--- src/rtl/cpu_ctrl_pkg.sv ---
// Shared constants and types for the CPU control sequencer.
// Opcode map, microstep/mode encodings and the packed control word.
// CTRL_IDLE is the all-deasserted control word (active-low strobes high).
package cpu_ctrl_pkg;

  typedef enum logic [3:0] {
    OP_NOP = 4'h0,
    OP_LDA = 4'h1,
    OP_ADD = 4'h2,
    OP_SUB = 4'h3,
    OP_STA = 4'h4,
    OP_LDI = 4'h5,
    OP_JMP = 4'h6,
    OP_JC  = 4'h7,
    OP_JZ  = 4'h8,
    OP_OUT = 4'hE,
    OP_HLT = 4'hF
  } opcode_t;

  typedef enum logic [2:0] {
    T0 = 3'd0,
    T1 = 3'd1,
    T2 = 3'd2,
    T3 = 3'd3,
    T4 = 3'd4
  } step_t;

  typedef enum logic {
    MODE_RUN  = 1'b0,
    MODE_HALT = 1'b1
  } mode_t;

  localparam int unsigned NUM_STEPS = 5;

  // Strobes are active-low except alu_sub, which is an active-high select.
  typedef struct packed {
    logic pc_cntn;
    logic pc_den;
    logic pc_din;
    logic mar_inn;
    logic ram_den;
    logic ram_inn;
    logic ir_inn;
    logic ir_den;
    logic a_inn;
    logic a_den;
    logic b_inn;
    logic alu_den;
    logic alu_sub;
    logic out_inn;
  } ctrl_t;

  localparam ctrl_t CTRL_IDLE = '{
    pc_cntn: 1'b1, pc_den: 1'b1, pc_din: 1'b1, mar_inn: 1'b1,
    ram_den: 1'b1, ram_inn: 1'b1, ir_inn: 1'b1, ir_den: 1'b1,
    a_inn:   1'b1, a_den:   1'b1, b_inn:  1'b1, alu_den: 1'b1,
    alu_sub: 1'b0, out_inn: 1'b1
  };

endpackage

--- src/rtl/control_decode.sv ---
// Microcode ROM: {step, opcode, cf, zf} -> control word plus sequencing hints.
// Purely combinational, zero latency.
// No flow control; the top masks the word for HALT, enable and reset.
module control_decode
  import cpu_ctrl_pkg::*;
(
  input  step_t      step_i,
  input  logic [3:0] opcode_i,
  input  logic       cf_i,
  input  logic       zf_i,
  output ctrl_t      ctrl_o,
  output logic       last_o,
  output logic       flag_we_o,
  output logic       halt_req_o
);

`ifndef SEQ_COND_JUMP_EN
  // Flags only matter to conditional jumps, which decode as NOP here.
  logic unused_flags;
  assign unused_flags = cf_i ^ zf_i;
`endif

  // Microcode table; every data-moving step has exactly one bus driver.
  always_comb begin
    ctrl_o     = CTRL_IDLE;
    last_o     = 1'b0;
    flag_we_o  = 1'b0;
    halt_req_o = 1'b0;
    case (step_i)
      T0: begin
        ctrl_o.pc_den  = 1'b0;
        ctrl_o.mar_inn = 1'b0;
      end
      T1: begin
        ctrl_o.ram_den = 1'b0;
        ctrl_o.ir_inn  = 1'b0;
        ctrl_o.pc_cntn = 1'b0;
      end
      T2: begin
        case (opcode_i)
          OP_LDA, OP_ADD, OP_SUB, OP_STA: begin
            ctrl_o.ir_den  = 1'b0;
            ctrl_o.mar_inn = 1'b0;
          end
          OP_LDI: begin
            ctrl_o.ir_den = 1'b0;
            ctrl_o.a_inn  = 1'b0;
            last_o        = 1'b1;
          end
          OP_JMP: begin
            ctrl_o.ir_den = 1'b0;
            ctrl_o.pc_din = 1'b0;
            last_o        = 1'b1;
          end
`ifdef SEQ_COND_JUMP_EN
          OP_JC: begin
            if (cf_i) begin
              ctrl_o.ir_den = 1'b0;
              ctrl_o.pc_din = 1'b0;
            end
            last_o = 1'b1;
          end
          OP_JZ: begin
            if (zf_i) begin
              ctrl_o.ir_den = 1'b0;
              ctrl_o.pc_din = 1'b0;
            end
            last_o = 1'b1;
          end
`endif
          OP_OUT: begin
            ctrl_o.a_den   = 1'b0;
            ctrl_o.out_inn = 1'b0;
            last_o         = 1'b1;
          end
          OP_HLT: begin
            halt_req_o = 1'b1;
            last_o     = 1'b1;
          end
          default: last_o = 1'b1;
        endcase
      end
      T3: begin
        case (opcode_i)
          OP_LDA: begin
            ctrl_o.ram_den = 1'b0;
            ctrl_o.a_inn   = 1'b0;
            last_o         = 1'b1;
          end
          OP_ADD, OP_SUB: begin
            ctrl_o.ram_den = 1'b0;
            ctrl_o.b_inn   = 1'b0;
          end
          OP_STA: begin
            ctrl_o.a_den   = 1'b0;
            ctrl_o.ram_inn = 1'b0;
            last_o         = 1'b1;
          end
          default: last_o = 1'b1;
        endcase
      end
      T4: begin
        if (opcode_i == OP_ADD || opcode_i == OP_SUB) begin
          ctrl_o.alu_den = 1'b0;
          ctrl_o.a_inn   = 1'b0;
          ctrl_o.alu_sub = (opcode_i == OP_SUB);
          flag_we_o      = 1'b1;
        end
        last_o = 1'b1;
      end
      default: last_o = 1'b1;
    endcase
  end

endmodule

--- src/rtl/control_sequencer.sv ---
// Fetch/decode/execute controller driving all bus strobes; optional SEQ_COND_JUMP_EN adds JC/JZ + flags.
// Strobes are combinational from current state; state advances one microstep per enabled cycle.
// i_en low freezes state and idles strobes; reset, HALT or PC overflow in T0 also idle them.
module control_sequencer
  import cpu_ctrl_pkg::*;
(
  input  logic       i_clk,
  input  logic       i_rst,
  input  logic       i_en,
  input  logic [7:0] i_instr,
  input  logic       i_carry,
  input  logic       i_zero,
  input  logic       i_pc_overflow,
  output logic       o_pc_cntn,
  output logic       o_pc_den,
  output logic       o_pc_din,
  output logic       o_mar_inn,
  output logic       o_ram_den,
  output logic       o_ram_inn,
  output logic       o_ir_inn,
  output logic       o_ir_den,
  output logic       o_a_inn,
  output logic       o_a_den,
  output logic       o_b_inn,
  output logic       o_alu_den,
  output logic       o_alu_sub,
  output logic       o_out_inn,
  output logic       o_halt,
  output logic [2:0] o_step
);

  step_t step_q, step_d;
  mode_t mode_q, mode_d;
  logic  cf_dec, zf_dec;

  ctrl_t dec_ctrl;
  ctrl_t ctrl;
  logic  dec_last, dec_flag_we, dec_halt_req;
  logic  running, overflow_stop;

`ifdef SEQ_COND_JUMP_EN
  logic cf_q, cf_d, zf_q, zf_d;
  assign cf_dec = cf_q;
  assign zf_dec = zf_q;
  logic unused_ok;
  assign unused_ok = ^i_instr[3:0];
`else
  assign cf_dec = 1'b0;
  assign zf_dec = 1'b0;
  logic unused_ok;
  assign unused_ok = ^{i_instr[3:0], i_carry, i_zero, dec_flag_we};
`endif

  control_decode u_decode (
    .step_i     (step_q),
    .opcode_i   (i_instr[7:4]),
    .cf_i       (cf_dec),
    .zf_i       (zf_dec),
    .ctrl_o     (dec_ctrl),
    .last_o     (dec_last),
    .flag_we_o  (dec_flag_we),
    .halt_req_o (dec_halt_req)
  );

  assign running       = i_en && (mode_q == MODE_RUN);
  assign overflow_stop = (step_q == T0) && i_pc_overflow;

  // State register: step, mode and (optionally) ALU flags.
  always_ff @(posedge i_clk) begin
    if (i_rst) begin
      step_q <= T0;
      mode_q <= MODE_RUN;
`ifdef SEQ_COND_JUMP_EN
      cf_q   <= 1'b0;
      zf_q   <= 1'b0;
`endif
    end else begin
      step_q <= step_d;
      mode_q <= mode_d;
`ifdef SEQ_COND_JUMP_EN
      cf_q   <= cf_d;
      zf_q   <= zf_d;
`endif
    end
  end

  // Next state: advance a microstep, wrap on the last one, enter HALT on request or overflow.
  always_comb begin
    step_d = step_q;
    mode_d = mode_q;
`ifdef SEQ_COND_JUMP_EN
    cf_d   = cf_q;
    zf_d   = zf_q;
`endif
    if (running) begin
      if (overflow_stop) begin
        mode_d = MODE_HALT;
      end else if (dec_last) begin
        step_d = T0;
        if (dec_halt_req) mode_d = MODE_HALT;
`ifdef SEQ_COND_JUMP_EN
        if (dec_flag_we) begin
          cf_d = i_carry;
          zf_d = i_zero;
        end
`endif
      end else begin
        step_d = step_t'(step_q + 3'd1);
      end
    end
  end

  // Outputs: decoded word only while running; reset, stall, HALT and overflow idle the bus.
  always_comb begin
    ctrl = CTRL_IDLE;
    if (running && !i_rst && !overflow_stop) ctrl = dec_ctrl;
    o_pc_cntn = ctrl.pc_cntn;
    o_pc_den  = ctrl.pc_den;
    o_pc_din  = ctrl.pc_din;
    o_mar_inn = ctrl.mar_inn;
    o_ram_den = ctrl.ram_den;
    o_ram_inn = ctrl.ram_inn;
    o_ir_inn  = ctrl.ir_inn;
    o_ir_den  = ctrl.ir_den;
    o_a_inn   = ctrl.a_inn;
    o_a_den   = ctrl.a_den;
    o_b_inn   = ctrl.b_inn;
    o_alu_den = ctrl.alu_den;
    o_alu_sub = ctrl.alu_sub;
    o_out_inn = ctrl.out_inn;
    o_halt    = (mode_q == MODE_HALT);
    o_step    = step_q;
  end

endmodule

--- config.mk ---
export PLATFORM = asap7
export DESIGN_NAME = control_sequencer
export DESIGN_NICKNAME = d
export VERILOG_FILES = /design/src/rtl/cpu_ctrl_pkg.sv /design/src/rtl/control_decode.sv /design/src/rtl/control_sequencer.sv
export SDC_FILE = /design/constraint.sdc
export NUM_CORES = 1
export LEC_CHECK = 0
export BUFFER_PORTS_ARGS = -buffer_cell BUFx4_ASAP7_75t_R
export CORE_MARGIN = 1
export CORE_UTILIZATION = 46
export CORNER = TC
export CTS_CLUSTER_DIAMETER = 25
export DETAILED_ROUTE_END_ITERATION = 6
export HOLD_SLACK_MARGIN = 6.0
export PLACE_DENSITY = 0.8
export SLEW_MARGIN = 5
export SYNTH_ARGS = -nofsm -noshare
export SYNTH_HDL_FRONTEND = slang
export SYNTH_SLANG_ARGS = --single-unit
--- constraint.sdc ---
# times in ps, capacitances in fF
create_clock -name i_clk -period 230 [get_ports i_clk]
set_input_delay 11.5 -clock i_clk [delete_from_list [all_inputs] [get_ports i_clk]]
set_output_delay 11.5 -clock i_clk [all_outputs]
set_load 2 [all_outputs]
==> flow_summary_export.csv, run 1 <==
group,metric,value,unit
clock_tree,worstSkewPairLatency,34,ps
clock_tree,cts_tree,"done",
drt,via_per_inst,6.14,
finish,layout-drive-gt1-share,0.569,
setup_path,worstSetupPathType,"reg -> out",
drt,ant_nets,0,
clock_tree,cts_made_buffers,3,
setup_path,start_kind,"register",
timing,min_period,246,ps
floorplan,core_area,16.6,µm²
placed_design,placedCellCount,122,
finish,multi_input_area,6.01,µm²
flow_run,drv_cap,0,
clock_tree,htree_levels,1,
setup_path,path_cells,"AND4x2 > OR3x2 > OR5x1 > BUFx4f",
setup_path,worst_path_largest_cell_delay,52,ps
yosys,synthCells,70,
timing,max_slew_margin,0.779,
finish,fillers,105,
finish,utilization,0.741,
placed_design,dp_hpwl,144,µm
drt,drt_iter0_drc,12,
setup_path,cp-end-kind,"output port",
clock_tree,ctsRootBufferMaster,"BUFx2",
timing,rsz0062_at_grt,"yes",
finish,fin_cells,132,
power,p_leak,0.0134,µW
run_status,violations,"setup timing",
floorplan,die_h,6.17,µm
finish,seq_area,1.17,µm²
global_routing,use_m2,0.130,
clock_tree,clock_path_buffers,2,
setup_path,crit_arrival,235,ps
floorplan,initial_utilization,0.482,
yosys,synth_cell_type_count,29,
placed_design,portBuffers,25,
timing,fin_ws,-16.3,ps
floorplan,ios,32,
finish,nets,118,
global_routing,grtUsagem4,0.0176,
power,power_density,7000,nW/µm²
yosys,synth-seq-cells,4,
yosys,yosys.area.top_type,"DFFHQNx1",
yosys,synth-seq-area-share,0.146,
finish,mostFrequentLayoutCells,"16 x BUFx4, 11 x BUFx3, 8 x BUFx4f",
global_routing,overflow,0,
global_routing,gr-usage-all-layers,0.0628,
drt,wl_per_cell,1.42,µm
placed_design,dpl_worst_slack,12.4,ps
clock_tree,hold_buffers,0,
clock_tree,cts_sinks,4,
finish,layout-area-overhead-vs-synth,53.9,%
yosys,synth.area.top_cells,"DFFHQNx1 15%, NAND3x1 8.0%, OR5x1 7.3%",
setup_path,crit_buf_inv,1,
drt,wl,187,µm
floorplan,die_x,6.17,µm
timing,finalSetupViolCount,11,
drt,drc,0,
floorplan,dieArea,38.1,µm²
finish,final_common_cell,"BUFx4",
timing,max_slew.worst_pin.slew,70.8,ps
timing,slew_violations,0,
global_routing,grt.busiest_layer,"M2",
clock_tree,clkSlewWorstSetupHoldPaths,9,ps
global_routing,grt.m3_usage,0.124,
yosys,synth_ff_type,"DFFHQNx1",
timing,post-route-period-util,1.07,
run_status,status,"complete, but fails checks",
yosys,syn-cell-area,8.00,µm²
yosys,synth_top_area_frac,0.146,
timing,clock_skew,1.38,ps
yosys,synthArstFlopShare,0,
global_routing,grt_pass1_wl,308,µm
timing,hold_slack,23.3,ps
timing,fmax,4060,MHz
power,ir_drop,2.59,mV
yosys,avgSynthCellArea,0.114,µm²
drt,num_vias,810,
yosys,synth_nets,84,
setup_path,worstPathMaxFanout,8,
finish,antenna_cells,0,
global_routing,grt_max_degree,11,
timing,hold_viol,0,
yosys,ys_warn_count,1,
worst_hold_path,hp-class,"in -> reg",
drt,dr.pass1.iters,2,
setup_path,required,219,ps
placed_design,gp_congestion,0.483,
floorplan,rows,15,
setup_path,cpMaxStageDelayCell,"OR5x1",
setup_path,cp_top_family,"simple AND/OR/NAND/NOR gates",
global_routing,grt_pass1_vias,757,
[cells in the mapped netlist (all sizes together) (2+ instances only)]
cell	n
AND2	4
AND3	3
AND4	3
AND5	3
AO32	2
BUF	7
DFFHQN	4
INV	8
NAND2	4
NAND3	4
NOR2	2
OA21	3
OAI21	2
OR2	3
OR3	6
OR5	5
[worst paths after layout]
kind,start,endpoint,slack (ps),cells past startpoint
setup / recovery,o_step[0],o_out_inn,-16,4
hold / removal,i_rst,o_step[1],23,3
setup reg to reg,o_step[2],o_step[1],36,4
hold reg to reg,o_step[2],o_step[2],94,3
[cell families after synthesis]
logic type / synth area share
xor gates and xnor gates: 0.0200
and+or+nand+nor: 0.512
buffers and inverters: 0.126
AOI/OAI and AO/OA: 0.197
DFF: 0.146
[layout make-up]
cell class	instances	share of cell area
clock buffer	3	0.0178
inverter	8	0.0308
timing repair buffer	36	0.298
tap	30	0.0710
multi-input combinational	51	0.488
sequential	4	0.0947
[metrics by stage]
step | TNS [ps] | cell area [µm²] | power (µW)
final | -99.2 | 12.3 | 86.2
after global routing | -180 | 12.3 | 88.8
after CTS | -116 | 12.1 | 86.0
after detailed placement | 0 | 11.1 | 62.0
after global placement | 0 | 11.1 | 61.6
after floorplan | 0 | 8.00 | 51.9
[layer usage]
layer  routed length, µm  share of wire
M2                    62           0.33
M3                    91           0.49
M4                    19           0.10
M5                    13          0.070
M6                     0              0
M7                     0              0
[tightest hold or removal path, cell delays in order]
cell	delay, ps
BUFx4	21
INVx1	11
OA31x2	25
[power by group]
group | total (µW) | switching (µW) | internal (µW)
Combinational | 41.5 | 21.1 | 20.4
Clock | 20.8 | 7.69 | 13.1
Sequential | 23.9 | 0.779 | 23.1
[sequential cells by signal, indices dropped and copies added, names as in the netlist]
register	flops
o_halt	1
o_step	3
[timing repair]
action / CTS / global route
setup buffers: 4 / 3
endpoints found under the setup margin: 14 / 14
gates resized for setup: 12 / 0
pin swaps: 6 / 4
Note: power is estimated with default switching activity, not from simulation.
==> inputs of run 2 (changes only) <==
Settings changed: BUFFER_PORTS_ARGS -buffer_cell BUFx4_ASAP7_75t_R to -buffer_cell BUFx2_ASAP7_75t_R.
==> flow_summary_export.csv, run 2 (synthesis results as in run 1) <==
group,metric,value,unit
worst_hold_path,hp-class,"in -> reg",
global_routing,grt.busiest_layer,"M3",
setup_path,reg2reg_from,"o_step[1]",
timing,hold_viol,0,
finish,nets,111,
timing,slew_violations,0,
power,power_density,7540,nW/µm²
finish,antenna_cells,0,
clock_tree,cts_tree,"done",
floorplan,dieArea,38.1,µm²
global_routing,grt.m3_usage,0.125,
placed_design,place_area,10.3,µm²
drt,via_per_inst,6.12,
setup_path,worst_path_largest_cell_delay,52,ps
run_status,status,"complete, but fails checks",
drt,wl,179,µm
floorplan,die_x,6.17,µm
placed_design,placedCellCount,121,
timing,finalSetupViolCount,12,
clock_tree,ctsRootBufferMaster,"BUFx2",
timing,max_slew_margin,0.782,
flow_run,drv_cap,0,
finish,design_area,10.8,µm²
timing,fin_ws,-16.7,ps
setup_path,path_cells,"AND4x2 > OR3x2 > OR5x1 > BUFx3",
setup_path,cpMaxStageDelayCell,"DFFHQNx1",
finish,mostFrequentLayoutCells,"21 x BUFx2, 11 x BUFx3, 6 x INVx1",
finish,fin_cells,125,
global_routing,overflow,0,
drt,drt_iter0_drc,13,
finish,utilization,0.651,
floorplan,ios,32,
setup_path,cp-startpoint,"o_step[0]",
finish,layout-drive-gt1-share,0.526,
clock_tree,htree_levels,1,
global_routing,grt_pass1_wl,285,µm
floorplan,rows,15,
timing,min_period,247,ps
global_routing,grt_max_degree,11,
placed_design,gp_congestion,0.477,
setup_path,worstPathMaxFanout,8,
timing,rsz0062_at_grt,"yes",
power,ir_drop,2.86,mV
drt,dr.pass1.iters,3,
global_routing,gr-usage-all-layers,0.0592,
power,p_leak,0.0101,µW
timing,clock_skew,1.59,ps
clock_tree,cts_sinks,4,
clock_tree,clkSlewWorstSetupHoldPaths,11,ps
setup_path,cp_top_family,"simple AND/OR/NAND/NOR gates",
finish,layout-area-overhead-vs-synth,35.2,%
finish,final_common_cell,"BUFx2",
run_status,violations,"setup timing",
drt,wl_per_cell,1.43,µm
power,p_total,81.6,µW
drt,drc,0,
floorplan,initial_utilization,0.482,
clock_tree,clock_path_buffers,2,
placed_design,portBuffers,25,
timing,fmax,4050,MHz
worst_hold_path,worstHoldStart,"i_en",
setup_path,crit_buf_inv,1,
setup_path,worstSetupPathType,"reg -> out",
placed_design,dp_hpwl,146,µm
setup_path,required,219,ps
setup_path,crit_arrival,235,ps
drt,num_vias,765,
global_routing,grt_pass1_vias,748,
placed_design,dpl_worst_slack,19.2,ps
setup_path,start_kind,"register",
timing,post-route-period-util,1.07,
clock_tree,cts_made_buffers,3,
timing,max_slew.worst_pin.slew,69.7,ps
finish,largest_register_ff_count,3,
clock_tree,worstSkewPairLatency,34,ps
setup_path,cp-end-kind,"output port",
drt,ant_nets,0,
floorplan,die_h,6.17,µm
global_routing,use_m2,0.115,
global_routing,grtUsagem4,0.0141,
floorplan,core_area,16.6,µm²
run 2: cell count changes in the layout (fill, tap and decap cells not counted):
cell,change
BUFx6f,-1
AND5x1,+1
INVx3,+1
INVx2,-1
AND2x4,+1
BUFx4,-16
AND2x2,-1
BUFx2,+18
BUFx4f,-8
AND5x2,-1
run 2: worst paths after layout:
| kind | to | slack [ps] | cells past startpoint |
|---|---|---|---|
| worst max register to register | o_step[1] | 34 | 4 |
| worst min register to register | o_step[2] | 97 | 3 |
| worst min-delay path | o_halt | 19 | 3 |
| worst max-delay path | o_pc_din | -17 | 4 |
run 2: repair_timing:
item	4_1_cts	5_1_grt
setup buffers	1	0
gates resized for setup	8	2
hold buffers	0	0
pin swaps	2	0
setup endpoints to repair	13	14
run 2: routing by layer:
| layer | routed length, µm | vias to the layer above | part of all wire |
|---|---|---|---|
| M1 | - | 309 | - |
| M2 | 54 | 395 | 0.30 |
| M3 | 94 | 46 | 0.53 |
| M4 | 19 | 15 | 0.11 |
| M5 | 11 | 0 | 0.061 |
| M6 | 0 | 0 | 0 |
| M7 | 0 | - | 0 |
run 2: area by class of cell:
| type | count | area [µm²] |
|---|---|---|
| Clock buffer | 3 | 0.219 |
| Fill cell | 107 | 5.80 |
| Inverter | 8 | 0.394 |
| Multi-Input combinational cell | 51 | 5.89 |
| Sequential cell | 4 | 1.17 |
| Tap cell | 30 | 0.875 |
| Timing Repair Buffer | 29 | 2.27 |
run 2: report_power, final:
| part | internal [µW] | switching, µW |
|---|---|---|
| Sequential | 23.0 | 0.790 |
| Combinational | 15.8 | 20.1 |
| Clock | 13.1 | 8.65 |
| Total | 52.0 | 29.6 |
run 2: worst min-delay path, cell delays in order:
cell	delay, ps
BUFx2	17
OA21x2	23
OA21x2	15
run 2: stage by stage:
stage	setup TNS (ps)	hold WS (ps)
5_1_grt	-167	19.2
2_1_floorplan	0	31.6
3_5_place_dp	0	55.4
4_1_cts	-92.7	19.0
6_report	-103	18.6
3_3_place_gp	0	53.8
==> inputs of run 3 (changes only) <==
Settings changed: PLACE_DENSITY 0.8 to 0.84.
==> flow_summary_export.csv, run 3 (synthesis results as in run 1) <==
group,metric,value,unit
run_status,status,"complete, but fails checks",
run_status,violations,"setup timing",
finish,final_common_cell,"BUFx2",
clock_tree,worstSkewPairLatency,34,ps
setup_path,cp-startpoint,"o_step[0]",
clock_tree,cts_sinks,4,
power,combPwrFrac,0.439,
clock_tree,hold_buffers,0,
drt,num_vias,774,
finish,mostFrequentLayoutCells,"20 x BUFx2, 12 x BUFx3, 5 x INVx1, 5 x OR5x1, 5 x OR3x1",
setup_path,reg2regPathDepth,4,
clock_tree,cts_tree,"done",
clock_tree,htree_levels,1,
power,power_density,7490,nW/µm²
worst_hold_path,worstHoldStart,"i_rst",
floorplan,initial_utilization,0.482,
global_routing,grt_pass1_wl,294,µm
finish,largest_register_ff_count,3,
finish,antenna_cells,0,
placed_design,dpl_worst_slack,17.8,ps
timing,max_slew_margin,0.776,
finish,utilization,0.649,
drt,dr.pass1.iters,2,
setup_path,worstPathMaxFanout,8,
timing,hold_viol,0,
setup_path,crit_arrival,235,ps
floorplan,rows,15,
floorplan,ios,32,
drt,wl,181,µm
setup_path,worst_path_largest_cell_delay,52,ps
drt,drt_iter0_drc,19,
finish,layout-area-overhead-vs-synth,34.8,%
clock_tree,clkSlewWorstSetupHoldPaths,10,ps
floorplan,die_h,6.17,µm
global_routing,use_m2,0.125,
timing,fin_ws,-16.7,ps
finish,fillers,99,
timing,max_slew.worst_pin.slew,71.8,ps
global_routing,grt_pass1_vias,748,
timing,clock_skew,1.39,ps
power,clkPwrFrac,0.265,
power,switchingPower,29.2,µW
setup_path,start_kind,"register",
setup_path,path_cells,"AND4x2 > OR3x2 > OR5x1 > BUFx3",
setup_path,cpMaxStageDelayCell,"DFFHQNx1",
timing,fmax,4050,MHz
setup_path,cp-end-kind,"output port",
setup_path,worstSetupPathType,"reg -> out",
timing,post-route-period-util,1.07,
placed_design,placedCellCount,121,
drt,ant_nets,0,
power,p_total,80.8,µW
power,swShare,0.361,
worst_hold_path,hp-class,"in -> reg",
placed_design,portBuffers,25,
power,ir_drop,3.34,mV
power,p_leak,0.0101,µW
setup_path,reg2reg_from,"o_step[0]",
timing,rsz0062_at_grt,"yes",
power,p_int,51.6,µW
floorplan,core_area,16.6,µm²
timing,slew_violations,0,
power,seqPwrFrac,0.296,
setup_path,r2r_setup_slack,31,ps
finish,nets,111,
finish,fin_cells,125,
finish,layout-drive-gt1-share,0.537,
drt,wl_per_cell,1.45,µm
global_routing,grtUsagem4,0.0222,
timing,finalSetupViolCount,12,
global_routing,grt.busiest_layer,"M3",
flow_run,drv_cap,0,
global_routing,grt_max_degree,11,
clock_tree,cts_made_buffers,3,
setup_path,required,219,ps
placed_design,gp_congestion,0.463,
global_routing,grt.m3_usage,0.127,
drt,via_per_inst,6.19,
floorplan,die_x,6.17,µm
worst_hold_path,whs_path_depth,3,
global_routing,overflow,0,
clock_tree,ctsRootBufferMaster,"BUFx2",
placed_design,dp_hpwl,145,µm
drt,drc,0,
timing,min_period,247,ps
floorplan,dieArea,38.1,µm²
global_routing,gr-usage-all-layers,0.0618,
clock_tree,clock_path_buffers,2,
## run 3: what timing repair did
| action | CTS | global route |
|---|---|---|
| pin swaps | 2 | 0 |
| gates resized for setup | 9 | 2 |
| setup buffers | 1 | 0 |
| endpoints found under the setup margin | 14 | 14 |
## run 3: path summary, 6_finish.rpt
kind	endpoint
hold reg to reg	o_step[2]
hold / removal	o_step[1]
setup / recovery	o_pc_din
setup reg to reg	o_step[1]
## run 3: final cells by class
class	instances	area [µm²]	share of cell area
Tap cell	30	0.875	0.0811
Clock buffer	3	0.219	0.0203
Timing Repair Buffer	29	2.29	0.212
Inverter	8	0.408	0.0378
Multi-Input combinational cell	51	5.83	0.541
Sequential cell	4	1.17	0.108
## run 3: metal layers
layer | vias to the layer above | wire length (µm)
M4 | 16 | 20
M3 | 51 | 93
M5 | 0 | 9
M1 | 309 | -
M6 | 0 | 0
M7 | - | 0
M2 | 398 | 57
## run 3: worst max-delay path: cells and delay by family, from the launching register on
family                 cells  cell delay (ps)
AND/OR/NAND/NOR            3              126
flip-flops                 1               52
buffers and inverters      1               22
## run 3: metrics by stage
stage | hold slack [ps] | setup TNS, ps | instance area [µm²]
after CTS | 18.7 | -90.9 | 10.8
after global routing | 19.6 | -180 | 10.8
after floorplan | 31.6 | 0 | 8.00
final | 17.7 | -90.9 | 10.8
after detailed placement | 55.7 | 0 | 10.3
after global placement | 53.8 | 0 | 10.3
## run 3: power groups by stage
| stage | logic, µW | registers [µW] | clock network, µW |
|---|---|---|---|
| floorplan | 27.6 | 24.3 | 0 |
| global placement | 33.4 | 24.4 | 0 |
| detailed placement | 33.9 | 24.4 | 0 |
| CTS | 35.3 | 23.9 | 21.4 |
| global route | 37.1 | 24.0 | 22.3 |
| finish | 35.5 | 23.9 | 21.4 |
